[src/rtl/spi_slave_rx.sv]
// spi_slave_rx: oversampled SPI receive endpoint. It deserialises MSB-first words
// into an RX FIFO that local logic drains over a valid/ready handshake.
// Optional feature macro: SPI_SLAVE_ECHO_EN (echoes the previous word on miso).
module spi_slave_rx #(
  parameter int unsigned DATA_W      = 8,
  parameter int unsigned FIFO_DEPTH  = 4,
  parameter int unsigned SYNC_STAGES = 2
) (
  input  logic                        clk,
  input  logic                        reset,
  input  logic                        sclk,
  input  logic                        sel,
  input  logic                        mosi,
  output logic                        miso,
  output logic [DATA_W-1:0]           rx_data,
  output logic                        rx_valid,
  input  logic                        rx_ready,
  output logic [$clog2(FIFO_DEPTH):0] fifo_count,
  output logic                        overrun,
  output logic                        frame_err
);
  localparam int unsigned PTR_W  = $clog2(FIFO_DEPTH);
  localparam int unsigned FCNT_W = PTR_W + 1;
  localparam int unsigned CNT_W  = $clog2(DATA_W + 1);

  typedef enum logic [1:0] {IDLE = 2'd0, SHIFT = 2'd1, COMMIT = 2'd2} state_t;

  state_t                 state_q, state_d;
  logic [SYNC_STAGES-1:0] sclk_sync_q, sclk_sync_d;
  logic [SYNC_STAGES-1:0] sel_sync_q, sel_sync_d;
  logic [SYNC_STAGES-1:0] mosi_sync_q, mosi_sync_d;
  logic                   sclk_prev_q, sclk_prev_d;
  logic                   sel_prev_q, sel_prev_d;
  logic [DATA_W-1:0]      sr_q, sr_d;
  logic [CNT_W-1:0]       cnt_q, cnt_d;
  logic [DATA_W-1:0]      mem_q [FIFO_DEPTH];
  logic [DATA_W-1:0]      mem_d [FIFO_DEPTH];
  logic [PTR_W-1:0]       wr_ptr_q, wr_ptr_d, rd_ptr_q, rd_ptr_d;
  logic [FCNT_W-1:0]      fifo_count_q, fifo_count_d;
  logic [DATA_W-1:0]      rx_data_q, rx_data_d;
  logic                   rx_valid_q, rx_valid_d;
  logic                   overrun_q, overrun_d;
  logic                   frame_err_q, frame_err_d;

  logic sclk_s, sel_s, mosi_s, sclk_fall, sel_fall;
  logic shift_en, cnt_clr, push, pop, full, wr_en;

  assign sclk_s    = sclk_sync_q[SYNC_STAGES-1];
  assign sel_s     = sel_sync_q[SYNC_STAGES-1];
  assign mosi_s    = mosi_sync_q[SYNC_STAGES-1];
  assign sclk_fall = sclk_prev_q & ~sclk_s;
  assign sel_fall  = sel_prev_q & ~sel_s;

  // FSM state register
  always_ff @(posedge clk) begin
    if (reset) state_q <= IDLE;
    else       state_q <= state_d;
  end

  // FSM next state; COMMIT is entered on the same edge that samples the last bit
  always_comb begin
    state_d = state_q;
    case (state_q)
      IDLE:    if (sel_s) state_d = SHIFT;
      SHIFT: begin
        if (sel_fall) state_d = IDLE;
        else if (sclk_fall && (cnt_q == CNT_W'(DATA_W - 1))) state_d = COMMIT;
      end
      COMMIT:  state_d = sel_s ? SHIFT : IDLE;
      default: state_d = IDLE;
    endcase
  end

  // FSM outputs: datapath strobes and the abort indication
  always_comb begin
    shift_en    = 1'b0;
    cnt_clr     = 1'b0;
    push        = 1'b0;
    frame_err_d = 1'b0;
    case (state_q)
      IDLE: cnt_clr = 1'b1;
      SHIFT: begin
        if (sel_fall) begin
          cnt_clr     = 1'b1;
          frame_err_d = (cnt_q != '0);
        end else if (sclk_fall) begin
          shift_en = 1'b1;
        end
      end
      COMMIT: begin
        push    = 1'b1;
        cnt_clr = 1'b1;
      end
      default: cnt_clr = 1'b1;
    endcase
  end

  // Synchronisers, shifter and FIFO next-state; rx_data mirrors the next head entry
  always_comb begin
    sclk_sync_d = {sclk_sync_q[SYNC_STAGES-2:0], sclk};
    sel_sync_d  = {sel_sync_q[SYNC_STAGES-2:0], sel};
    mosi_sync_d = {mosi_sync_q[SYNC_STAGES-2:0], mosi};
    sclk_prev_d = sclk_s;
    sel_prev_d  = sel_s;

    sr_d  = shift_en ? {sr_q[DATA_W-2:0], mosi_s} : sr_q;
    cnt_d = cnt_clr ? '0 : (shift_en ? cnt_q + CNT_W'(1) : cnt_q);

    pop   = rx_valid_q & rx_ready;
    full  = (fifo_count_q == FCNT_W'(FIFO_DEPTH));
    wr_en = push & (~full | pop);

    mem_d = mem_q;
    if (wr_en) mem_d[wr_ptr_q] = sr_q;
    wr_ptr_d = wr_ptr_q + PTR_W'(wr_en);
    rd_ptr_d = rd_ptr_q + PTR_W'(pop);

    fifo_count_d = fifo_count_q;
    if (wr_en && !pop)      fifo_count_d = fifo_count_q + FCNT_W'(1);
    else if (!wr_en && pop) fifo_count_d = fifo_count_q - FCNT_W'(1);

    overrun_d  = overrun_q | (push & full & ~pop);
    rx_valid_d = (fifo_count_d != '0);
    rx_data_d  = rx_valid_d ? mem_d[rd_ptr_d] : '0;
  end

  // Datapath registers
  always_ff @(posedge clk) begin
    if (reset) begin
      sclk_sync_q  <= '0;
      sel_sync_q   <= '0;
      mosi_sync_q  <= '0;
      sclk_prev_q  <= 1'b0;
      sel_prev_q   <= 1'b0;
      sr_q         <= '0;
      cnt_q        <= '0;
      for (int i = 0; i < FIFO_DEPTH; i++) mem_q[i] <= '0;
      wr_ptr_q     <= '0;
      rd_ptr_q     <= '0;
      fifo_count_q <= '0;
      rx_data_q    <= '0;
      rx_valid_q   <= 1'b0;
      overrun_q    <= 1'b0;
      frame_err_q  <= 1'b0;
    end else begin
      sclk_sync_q  <= sclk_sync_d;
      sel_sync_q   <= sel_sync_d;
      mosi_sync_q  <= mosi_sync_d;
      sclk_prev_q  <= sclk_prev_d;
      sel_prev_q   <= sel_prev_d;
      sr_q         <= sr_d;
      cnt_q        <= cnt_d;
      mem_q        <= mem_d;
      wr_ptr_q     <= wr_ptr_d;
      rd_ptr_q     <= rd_ptr_d;
      fifo_count_q <= fifo_count_d;
      rx_data_q    <= rx_data_d;
      rx_valid_q   <= rx_valid_d;
      overrun_q    <= overrun_d;
      frame_err_q  <= frame_err_d;
    end
  end

  assign rx_data    = rx_data_q;
  assign rx_valid   = rx_valid_q;
  assign fifo_count = fifo_count_q;
  assign overrun    = overrun_q;
  assign frame_err  = frame_err_q;

`ifdef SPI_SLAVE_ECHO_EN
  logic [DATA_W-1:0] echo_q, echo_d;
  logic              miso_q, miso_d;
  logic              sclk_rise;

  assign sclk_rise = ~sclk_prev_q & sclk_s;

  // Echo shifter; the rise before a word's first sample (count 0) must not shift
  always_comb begin
    echo_d = echo_q;
    if (push) echo_d = sr_q;
    else if ((state_q == SHIFT) && sclk_rise && (cnt_q != '0)) echo_d = echo_q << 1;
    miso_d = (state_d == IDLE) ? 1'b0 : echo_d[DATA_W-1];
  end

  // Echo registers
  always_ff @(posedge clk) begin
    if (reset) begin
      echo_q <= '0;
      miso_q <= 1'b0;
    end else begin
      echo_q <= echo_d;
      miso_q <= miso_d;
    end
  end

  assign miso = miso_q;
`else
  assign miso = 1'b0;
`endif

endmodule
[config.mk]
export PLATFORM = asap7
export DESIGN_NAME = spi_slave_rx
export DESIGN_NICKNAME = d
export VERILOG_FILES = /design/src/rtl/spi_slave_rx.sv
export SDC_FILE = /design/constraint.sdc
export NUM_CORES = 1
export LEC_CHECK = 0
export ABC_AREA = 1
export BUFFER_PORTS_ARGS = -buffer_cell BUFx2_ASAP7_75t_R
export CAP_MARGIN = 0
export CORE_ASPECT_RATIO = 1.25
export CORE_UTILIZATION = 66
export CORNER = BC
export DETAILED_ROUTE_END_ITERATION = 7
export GPL_TIMING_DRIVEN = 0
export HOLD_SLACK_MARGIN = 5.0
export PLACE_DENSITY = 0.92
export SLEW_MARGIN = 10
export SYNTH_ARGS = -nofsm -noshare
export SYNTH_HDL_FRONTEND = slang
export SYNTH_SLANG_ARGS = --single-unit
[constraint.sdc]
# times in ps, capacitances in fF
create_clock -name clk -period 330 [get_ports clk]
set_clock_uncertainty 15 [all_clocks]
set_input_delay 33 -clock clk [delete_from_list [all_inputs] [get_ports clk]]
set_output_delay 33 -clock clk [all_outputs]
set_load 3 [all_outputs]
==> metrics.yaml, run 1 <==
run_status:
  status: "finished clean"
setup_path:
  worstSetupStartpoint: "state_q[1]"
  worst-setup-path-type: "flop to flop"
  critical_path_required_ps: 349
  reg2reg_depth: 10
  worstSetupEndpointType: "flop"
  path_max_fanout: 10
  start_kind: "flop"
  timing.critical_path.to: "rx_data[0]"
  r2r_slack_ps: 79
  timing.rr.start: "state_q[1]"
  r2r_end: "rx_data[0]"
  critPathArrivalTime_ps: 271
logic_synthesis:
  synth-seq-cells: 72
  avgSynthCellArea_um2: 0.1322
  yosysWarnings: 1
  yosys.area_share.xor_xnor_pct: 1.754
  yosys.area_share.adder_pct: 0
  synth-simple-area-share_pct: 29.80
  yosysSeqAreaShare_pct: 38.28
  async_reset_ff_share_pct: 0
  synthesis.area_um2: 54.85
  synth_top_cell_area_share_pct: 38.28
  synth_flop_cell: "DFFHQNx1"
  yosysTopAreaCell: "DFFHQNx1"
  syn-instance-count: 415
  netlist_top_cells_count: "DFFHQNx1 (72), INVx1 (58), AOI21x1 (47), NOR2x1 (47), NAND2x1 (43)"
  syn-num-nets: 421
  synth-compound-area-share_pct: 21.69
  synth.most_common_cell: "DFFHQNx1"
  synth_area_leaders: "DFFHQNx1 (38%), AOI21x1 (10%), OAI21x1 (7.7%)"
  synth_comb_area_leader: "simple AND/OR/NAND/NOR gates"
  synthDistinctLibCells: 29
final_layout:
  fin_nets: 461
  stdcell_count: 532
  stdcell_area_um2: 60.27
  seqCellArea_um2: 21.00
  multi_input_area_um2: 29.20
  drive_gt1_share_pct: 22.93
  fill_cells: 413
  syn_to_final_growth_pct: 9.888
  antennaDiodeCount: 0
floorplan:
  die_w_um: 10.15
  dieArea_um2: 123.8
  dieHeight_um: 12.19
  ios: 21
  initial_core_util_pct: 67.78
  core_um2: 80.92
  num_rows: 37
clock_tree:
  clock_sinks: 72
  cts_max_level: 3
  post_cts_resized: 0
  cts_tree: "done"
  cts_made_buffers: 9
  clock_latency_ps: 47
  root_buffer: "BUFx2"
  cts_buffer_depth: 2
  clkTransAtPathRegs_ps: 25
power_and_ir_drop:
  p_per_area_nw_per_um2: 13000
  p_leak_nw: 36.56
  total_power_uw: 783.5
  ir_drop_mv: 3.641
grt:
  grt_max_degree: 11
  gr-usage-all-layers_pct: 9.994
  first_global_vias: 3315
  grt-ovfl-total: 0
  grt_pass1_wl_um: 1519
detailed_routing:
  first_pass_iters: 4
  drt_iter0_drc: 34
  drc_errors: 0
  ant_nets: 0
  wire_per_inst_um: 1.773
  vias: 3405
  via_per_inst: 6.400
  wl_um: 943
sta:
  fin_crit_sh_pct: 76.14
  setup_viol: 0
  period_needed_ps: 251.3
  clock.fmax_ghz: 3.980
  max_slew_margin_pct: 73.31
  hold_viol: 0
  tns_ps: 0
  worst_hold_slack_ps: 10.43
  slew_violations: 0
  rsz0062_at_grt: "no"
  tightest_slew_ps: 85.42
placement:
  dp_cells: 507
  dp_hpwl_um: 724.7
  place.port_buffers: 18
  routabilityCongestion: 0.5525
  place_area_um2: 58.32
run:
  maxCapViolations: 0
worst_hold_path:
  hold_class: "input pin to flop"
worst max-delay path, stage by stage, from the launching register on:
cell,delay (ps)
DFFHQNx1,46
INVx2,11
NAND2x2,13
INVx2,13
OAI21x1,30
NOR2x2,32
BUFx6f,24
AOI21x1,13
OAI21x1,18
NAND2x1,10
AOI21x1,10
how the worst min path moves through the flow:
stage              startpoint             end  slack (ps)  depth (start not counted)
5_1_grt                 reset   fifo_count[2]           9                          4
3_3_place_gp   mosi_sync_q[0]  mosi_sync_q[1]          18                          1
2_1_floorplan  mosi_sync_q[1]         sr_q[0]          17                          1
6_report                reset   fifo_count[1]          10                          5
4_1_cts                 reset   fifo_count[2]          10                          4
3_5_place_dp   mosi_sync_q[1]         sr_q[0]          18                          1
through the flow:
stage          setup WS, ps  utilization (%)
5_1_grt               71.24            74.49
6_report              78.73            74.49
4_1_cts               82.07            74.49
2_1_floorplan         106.4                -
3_3_place_gp          84.77            72.07
3_5_place_dp          82.81            72.07
cell usage in the layout, fill, tap and decap left out, types with 4 or more instances in the layout:
cell / count
INVx1: 58
NOR2x2: 4
BUFx6f: 4
AND3x1: 5
AND2x2: 8
NOR3x1: 17
OA21x2: 16
OAI21x1: 36
BUFx3: 4
BUFx2: 49
DFFHQNx1: 72
AO21x1: 4
XOR2x2: 4
NAND2x1: 43
NOR2x1: 47
INVx2: 5
AOI21x1: 47
BUFx4f: 4
NAND3x1: 18
flip-flops by register name, summed over array words and instances (netlist names):
signal,flops
sel_prev_q,1
sr_q,8
sel_sync_q,2
cnt_q,4
rx_valid,1
fifo_count,3
overrun,1
rx_data,8
sclk_prev_q,1
wr_ptr_q,2
mem_q,32
rd_ptr_q,2
frame_err,1
mosi_sync_q,2
state_q,2
sclk_sync_q,2
report_power, final:
part / leakage [nW] / total (mW) / internal [mW] / switching [mW]
Combinational: 24.0 / 0.246 / 0.0867 / 0.159
Sequential: 11.8 / 0.364 / 0.355 / 0.00884
Clock: 0.739 / 0.174 / 0.0656 / 0.108
routing by layer:
metal  GRT usage [%]  part of all wire (%)  up-vias  routed length (um)
M4             3.053                   6.0       28                  57
M6                 0                     0        0                   0
M7                 0                     0        -                   0
M3             23.43                    58      112                 543
M1                 -                     -     1398                   -
M5             2.921                   2.3        0                  22
M2             18.62                    34     1867                 319
timing repair:
item,4_1_cts,5_1_grt
hold buffers,11,0
setup buffers,0,0
endpoints found under the hold margin,5,0
cell families after synthesis:
kind of cell | Yosys count
DFF | 72
and+or+nand+nor | 149
other | 1
AOI/OAI and AO/OA | 105
buffers and inverters | 82
xor gates and xnor gates | 6
cell type report:
| class | count | share of cell area, % |
|---|---|---|
| Sequential cell | 72 | 34.83 |
| Buffer | 18 | 2.830 |
| Tie cell | 1 | 0.07257 |
| Tap cell | 74 | 3.580 |
| Inverter | 64 | 4.814 |
| Clock buffer | 14 | 1.911 |
| Multi-Input combinational cell | 260 | 48.45 |
| Timing Repair Buffer | 29 | 3.507 |
Power figures use the tool's default switching activity.
==> inputs of run 2 (changes only) <==
--- a/config.mk
+++ b/config.mk
@@ -5,16 +5,16 @@
 export SDC_FILE = /design/constraint.sdc
 export NUM_CORES = 1
 export LEC_CHECK = 0
-export ABC_AREA = 1
+export ABC_AREA = 0
 export BUFFER_PORTS_ARGS = -buffer_cell BUFx2_ASAP7_75t_R
 export CAP_MARGIN = 0
 export CORE_ASPECT_RATIO = 1.25
-export CORE_UTILIZATION = 66
+export CORE_UTILIZATION = 54
 export CORNER = BC
 export DETAILED_ROUTE_END_ITERATION = 7
 export GPL_TIMING_DRIVEN = 0
 export HOLD_SLACK_MARGIN = 5.0
-export PLACE_DENSITY = 0.92
+export PLACE_DENSITY = 0.82
 export SLEW_MARGIN = 10
 export SYNTH_ARGS = -nofsm -noshare
 export SYNTH_HDL_FRONTEND = slang
==> constraint.sdc (replaced) <==
# times in ps, capacitances in fF
create_clock -name clk -period 230 [get_ports clk]
set_clock_uncertainty 15 [all_clocks]
set_input_delay 23 -clock clk [delete_from_list [all_inputs] [get_ports clk]]
set_output_delay 23 -clock clk [all_outputs]
set_load 3 [all_outputs]
==> metrics.yaml, run 2 <==
logic_synthesis:
  synthDistinctLibCells: 33  # +14%
  yosysWarnings: 1  # unchanged
  async_reset_ff_share_pct: 0  # unchanged
  synth_area_leaders: "DFFHQNx1 (45%), OA21x2 (5.9%), AND2x2 (5.8%)"
  synthesis.area_um2: 46.71  # -15%
  yosysTopAreaCell: "DFFHQNx1"
  synth.most_common_cell: "DFFHQNx1"
  synth_flop_cell: "DFFHQNx1"
  synth_top_cell_area_share_pct: 44.94  # +6.7 points
  netlist_top_cells_count: "DFFHQNx1 (72), AND2x2 (31), INVx1 (30), NOR2x1 (27), OA21x2 (27)"
  syn-instance-count: 343  # -17%
  yosysSeqAreaShare_pct: 44.94  # +6.7 points
  synth-seq-cells: 72  # unchanged
  avgSynthCellArea_um2: 0.1362  # +3.0%
  syn-num-nets: 349  # -17%
final_layout:
  drive_gt1_share_pct: 44.80  # +22 points
  largest_reg_flops: 32  # unchanged
  fill_cells: 429  # +3.9%
  antennaDiodeCount: 0  # unchanged
  most-common-layout-cells: "DFFHQNx1 (69), BUFx2 (60), AND2x2 (31)"
  stdcell_count: 480  # -9.8%
  seqCellArea_um2: 21.04  # +0.21%
  largest_register: "mem_q"
  final_common_cell: "DFFHQNx1"
  utilization_pct: 64.41  # -10 points
  multi_input_area_um2: 22.47  # -23%
  fin_nets: 405  # -12%
  syn_to_final_growth_pct: 16.89
detailed_routing:
  drt_iter0_drc: 44  # +29%
  first_pass_iters: 3  # -1
  wire_per_inst_um: 1.740  # -1.9%
  drc_errors: 0  # unchanged
  vias: 3044  # -11%
  via_per_inst: 6.342  # -0.92%
  wl_um: 835  # -11%
  ant_nets: 0  # unchanged
setup_path:
  crit_slowest_cell: "DFFHQNx2"
  worst-setup-path-type: "flop to flop"
  cp_cell_sequence: "INVx1 > OA211x2 > XNOR2x2 > OR4x1 > AND3x1 > BUFx3 > AND3x1"
  critical-path-top-delay-family: "simple AND/OR/NAND/NOR gates"
  start_kind: "flop"
  critical_path_required_ps: 253  # -97 ps
  worstSetupEndpointType: "flop"
  crit_buf_inv: 2  # -1
  cp_common_cell: "AND3x1"
  cpPeakStageDelay_ps: 50  # +4 ps
  critPathArrivalTime_ps: 245  # -26 ps
  path_max_fanout: 9  # -1
clock_tree:
  clock_latency_ps: 48  # about the same
  cts_tree: "done"
  clkTransAtPathRegs_ps: 27  # +3 ps
  cts_made_buffers: 9  # unchanged
  root_buffer: "BUFx2"
  cts_buffer_depth: 2  # unchanged
  cts_max_level: 3  # unchanged
  clock_sinks: 72  # unchanged
sta:
  hold_viol: 0  # unchanged
  fin_crit_sh_pct: 96.64  # +20 points
  worst_hold_slack_ps: 8.329  # -2.098 ps
  rsz0062_at_grt: "no"
  clock.fmax_ghz: 4.499  # +13%
  tns_ps: 0  # unchanged
  period_needed_ps: 222.3  # -29.01 ps
  max_slew_margin_pct: 78.28  # +5.0 points
  setup_viol: 0  # unchanged
  tightest_slew_ps: 69.52  # -15.90 ps
  slew_violations: 0  # unchanged
power_and_ir_drop:
  ir_drop_mv: 6.396  # +76%
  p_leak_nw: 37.17  # +1.7%
  p_per_area_nw_per_um2: 18590  # +43%
  total_power_mw: 1.015  # +30%
floorplan:
  die_w_um: 10.32  # +1.6%
  initial_core_util_pct: 55.11  # -13 points
  core_um2: 84.77  # +4.8%
  ios: 21  # unchanged
  dieHeight_um: 12.40  # +1.7%
  dieArea_um2: 127.9  # +3.4%
  num_rows: 38  # +2.7%
grt:
  grt_max_degree: 13  # +2
  gr-usage-all-layers_pct: 8.353  # -1.6 points
  grt_pass1_wl_um: 1339  # -12%
  grt-ovfl-total: 0  # unchanged
  first_global_vias: 2897  # -13%
placement:
  dp_cells: 437  # -14%
  place.port_buffers: 18  # unchanged
  routabilityCongestion: 0.5907  # +6.9%
  dp_hpwl_um: 572.2  # -21%
run_status:
  status: "finished clean"
worst_hold_path:
  hold_class: "input pin to flop"
run:
  maxCapViolations: 0  # unchanged
run 2: changes by cell type after synthesis, sizes merged, moves of 9 or more:
| cell | before | now |
|---|---|---|
| OAI21 | 36 | 2 |
| INV | 64 | 31 |
| AOI21 | 47 | 17 |
| NAND2 | 44 | 16 |
| AND2 | 8 | 31 |
| NOR2 | 51 | 28 |
| NAND3 | 20 | 0 |
| AND3 | 5 | 22 |
| NOR3 | 17 | 1 |
| OR3 | 1 | 14 |
| OA21 | 16 | 27 |
| AO21 | 4 | 13 |
| OA211 | 1 | 10 |
run 2: stage by stage:
step	setup WS [ps]	area [um^2]
4_1_cts	0.6471	53.52
3_3_place_gp	-6.465	50.24
3_5_place_dp	-6.082	50.24
5_1_grt	0.8650	54.60
6_report	7.739	54.60
2_1_floorplan	10.61	46.71
run 2: where the power goes:
group          leakage, nW  internal (mW)  switching, mW  total [mW]
combinational         23.5         0.0706         0.0694       0.140
sequential            12.0          0.482        0.00651       0.489
clock                 1.72          0.213          0.173       0.386
total                 37.2          0.766          0.249        1.01
run 2: path summary, 6_finish.rpt:
kind | start | cells past startpoint | slack, ps | to
setup / recovery | state_q[0] | 7 | 8 | rx_data[2]
hold / removal | rx_ready | 4 | 8 | fifo_count[0]
setup reg to reg | state_q[0] | 7 | 8 | rx_data[2]
hold reg to reg | sel_sync_q[0] | 1 | 20 | sel_sync_q[1]
run 2: kinds of logic (layout without fill, tap and decap cells):
logic type / count (synthesis) / in the layout / synth area share (%)
and+or+nand+nor: 122 / 122 / 23.66
buffers and inverters: 53 / 114 / 7.147
other: 1 / 1 / 0.09363
AOI/OAI and AO/OA: 88 / 88 / 21.75
xor gates and xnor gates: 7 / 7 / 2.403
DFF: 72 / 72 / 44.94
run 2: repair_timing:
item	in CTS	in global routing
pin swaps	0	1
setup buffers	0	11
hold buffers	16	0
resized for setup	1	5
setup endpoints to repair	8	8
endpoints found under the hold margin	19	0
run 2: area by class of cell:
| cell class | instances | area share (%) |
|---|---|---|
| plain buffers | 22 | 3.605 |
| well taps | 76 | 4.059 |
| repair buffers | 45 | 6.302 |
| clock inverters | 2 | 0.2670 |
| flip-flops and latches | 72 | 38.53 |
| clock buffers | 14 | 3.498 |
| inverters | 31 | 2.510 |
| multi-input cells | 217 | 41.15 |
| tie cells | 1 | 0.08011 |
run 2: routing by layer:
layer,vias to the layer above,global-route usage (%),routed length (um)
M3,138,18.17,449
M2,1621,16.60,302
M4,23,2.453,58
M5,0,3.384,25
M7,-,0,0
M6,0,0,0
M1,1262,-,-
run 2: worst reg2reg max path: stages (launching register included):
cell and delay [ps]:
DFFHQNx2 50, INVx1 20, OA211x2 31, XNOR2x2 24, OR4x1 12, AND3x1 17, BUFx3 19, AND3x1 25
==> inputs of run 3 (changes only) <==
--- a/config.mk
+++ b/config.mk
@@ -6,9 +6,11 @@
 export NUM_CORES = 1
 export LEC_CHECK = 0
 export ABC_AREA = 0
+export ABC_CLOCK_PERIOD_IN_PS = 230
 export BUFFER_PORTS_ARGS = -buffer_cell BUFx2_ASAP7_75t_R
 export CAP_MARGIN = 0
 export CORE_ASPECT_RATIO = 1.25
+export CORE_MARGIN = 1.5
 export CORE_UTILIZATION = 54
 export CORNER = BC
 export DETAILED_ROUTE_END_ITERATION = 7
==> metrics.yaml, run 3 (synthesis gave the netlist of run 2 again) <==
run_status:
  status: "finished clean"
setup_path:
  r2r_slack_ps: 5  # -3 ps
  path_max_fanout: 10  # +1
  r2r_end: "rx_data[7]"
  start_kind: "flop"
  worstSetupEndpointType: "flop"
  timing.rr.start: "fifo_count[0]"
  worst-setup-path-type: "flop to flop"
  critPathArrivalTime_ps: 249  # +4 ps
  critical_path_required_ps: 254  # about the same
  worstSetupStartpoint: "fifo_count[0]"
  reg2reg_depth: 9  # +2
final_layout:
  stdcell_count: 476  # -0.83%
  utilization_pct: 63.36  # -1.0 points
  seqCellArea_um2: 21.04  # unchanged
  fill_cells: 457  # +6.5%
  most-common-layout-cells: "DFFHQNx1 (69), BUFx2 (60), AND2x2 (31)"
  final_common_cell: "DFFHQNx1"
  largest_register: "mem_q"
  fin_nets: 401  # -0.99%
  stdcell_area_um2: 53.71  # -1.6%
  multi_input_area_um2: 22.45  # about the same
  syn_to_final_growth_pct: 14.98
  largest_reg_flops: 32  # unchanged
  antennaDiodeCount: 0  # unchanged
  drive_gt1_share_pct: 44.00  # -0.80 points
floorplan:
  core_um2: 84.77  # unchanged
  die_w_um: 11.32  # +9.7%
  dieArea_um2: 151.7  # +19%
  ios: 21  # unchanged
  num_rows: 38  # unchanged
  initial_core_util_pct: 55.11  # unchanged
  dieHeight_um: 13.40  # +8.1%
grt:
  gr-usage-all-layers_pct: 7.159  # -1.2 points
  first_global_vias: 2934  # +1.3%
  use_m2_pct: 15.01  # -1.6 points
  use_m3_pct: 15.18  # -3.0 points
  grt_max_degree: 13  # unchanged
  global_route.peak_usage_layer: "M3"
  grt_pass1_wl_um: 1377  # +2.8%
  use_m4_pct: 2.163  # -0.29 points
  grt-ovfl-total: 0  # unchanged
detailed_routing:
  wl_um: 850  # +1.8%
  wl_m4_um: 68  # +17%
  wl_m3_um: 453  # +0.89%
  drt_iter0_drc: 45  # +2.3%
  vias: 3145  # +3.3%
  drt-m2-wl_um: 308  # +2.0%
  first_pass_iters: 6  # +3
  wire_per_inst_um: 1.786  # +2.7%
  via_per_inst: 6.607  # +4.2%
  ant_nets: 0  # unchanged
  drc_errors: 0  # unchanged
clock_tree:
  clkTransAtPathRegs_ps: 27  # about the same
  root_buffer: "BUFx2"
  cts_max_level: 3  # unchanged
  cts_buffer_depth: 2  # unchanged
  cts_tree: "done"
  clock_latency_ps: 47  # about the same
  cts_made_buffers: 9  # unchanged
  clock_sinks: 72  # unchanged
placement:
  place_area_um2: 50.24  # unchanged
  routabilityCongestion: 0.5765  # -2.4%
  place.port_buffers: 18  # unchanged
  dp_cells: 437  # unchanged
  dp_slack_ps: -8.198  # -2.115 ps
  dp_hpwl_um: 589.1  # +3.0%
sta:
  max_slew_margin_pct: 77.97  # -0.31 points
  clock.fmax_ghz: 4.448  # -1.1%
  slew_violations: 0  # unchanged
  tightest_slew_ps: 70.50  # +0.9783 ps
  rsz0062_at_grt: "no"
  setup_viol: 0  # unchanged
  period_needed_ps: 224.8  # +2.571 ps
  setup_ws_ps: 5.168  # -2.571 ps
  tns_ps: 0  # unchanged
  worst_hold_slack_ps: 8.464  # +0.1353 ps
  fin_crit_sh_pct: 97.75  # +1.1 points
  hold_viol: 0  # unchanged
power_and_ir_drop:
  total_power_uw: 929.1  # -8.4%
  p_per_area_nw_per_um2: 17300  # -6.9%
  p_leak_nw: 35.97  # -3.2%
  ir_drop_mv: 4.250  # -34%
worst_hold_path:
  hold_class: "input pin to flop"
  hold_path_depth: 4  # unchanged
  worstHoldStart: "rx_ready"
  hold_path_end: "fifo_count[0]"
run:
  maxCapViolations: 0  # unchanged
-- run 3: worst max path at each step --
| stage | to | slack (ps) | depth (start not counted) |
|---|---|---|---|
| floorplan | rx_data[7] | 11 | 8 |
| global placement | rx_data[7] | -8 | 7 |
| detailed placement | rx_data[7] | -8 | 7 |
| CTS | rx_data[6] | 2 | 7 |
| global route | rx_data[2] | 0.06 | 7 |
| finish | rx_data[7] | 5 | 9 |
-- run 3: area by class of cell --
| type | count | area share [%] |
|---|---|---|
| multi-input combinational | 217 | 41.80 |
| sequential | 72 | 39.17 |
| timing repair buffer | 41 | 5.755 |
| tap | 76 | 4.126 |
| buffer | 22 | 3.664 |
| inverter | 31 | 2.552 |
| clock buffer | 12 | 2.307 |
| clock inverter | 4 | 0.5429 |
| tie | 1 | 0.08143 |
-- run 3: what timing repair did --
action / in CTS / in global routing
endpoints found under the setup margin: 8 / 8
endpoints found under the hold margin: 14 / 0
setup buffers: 0 / 7
hold buffers: 16 / 0
resized for setup: 2 / 3
pin swaps: 0 / 2
-- run 3: layer usage --
| layer | part of all wire (%) | vias to the layer above |
|---|---|---|
| M1 | - | 1254 |
| M2 | 36 | 1698 |
| M3 | 53 | 174 |
| M4 | 8.0 | 19 |
| M5 | 2.4 | 0 |
| M6 | 0 | 0 |
| M7 | 0 | - |
-- run 3: worst max-delay path, cell delays in order (launching register included) --
cell	delay, ps
DFFHQNx1	41
BUFx6f	17
NAND2x2	10
AOI211x1	16
BUFx6f	24
BUFx12f	16
OA21x2	17
AO21x1	20
AOI22x1	14
AND3x2	22
-- run 3: report_power, final --
group	leakage, nW	internal [mW]	total, mW	switching [mW]
logic	22.9	0.0683	0.138	0.0696
registers	12.0	0.482	0.489	0.00651
clock network	1.13	0.131	0.302	0.172
total	36.0	0.681	0.929	0.248
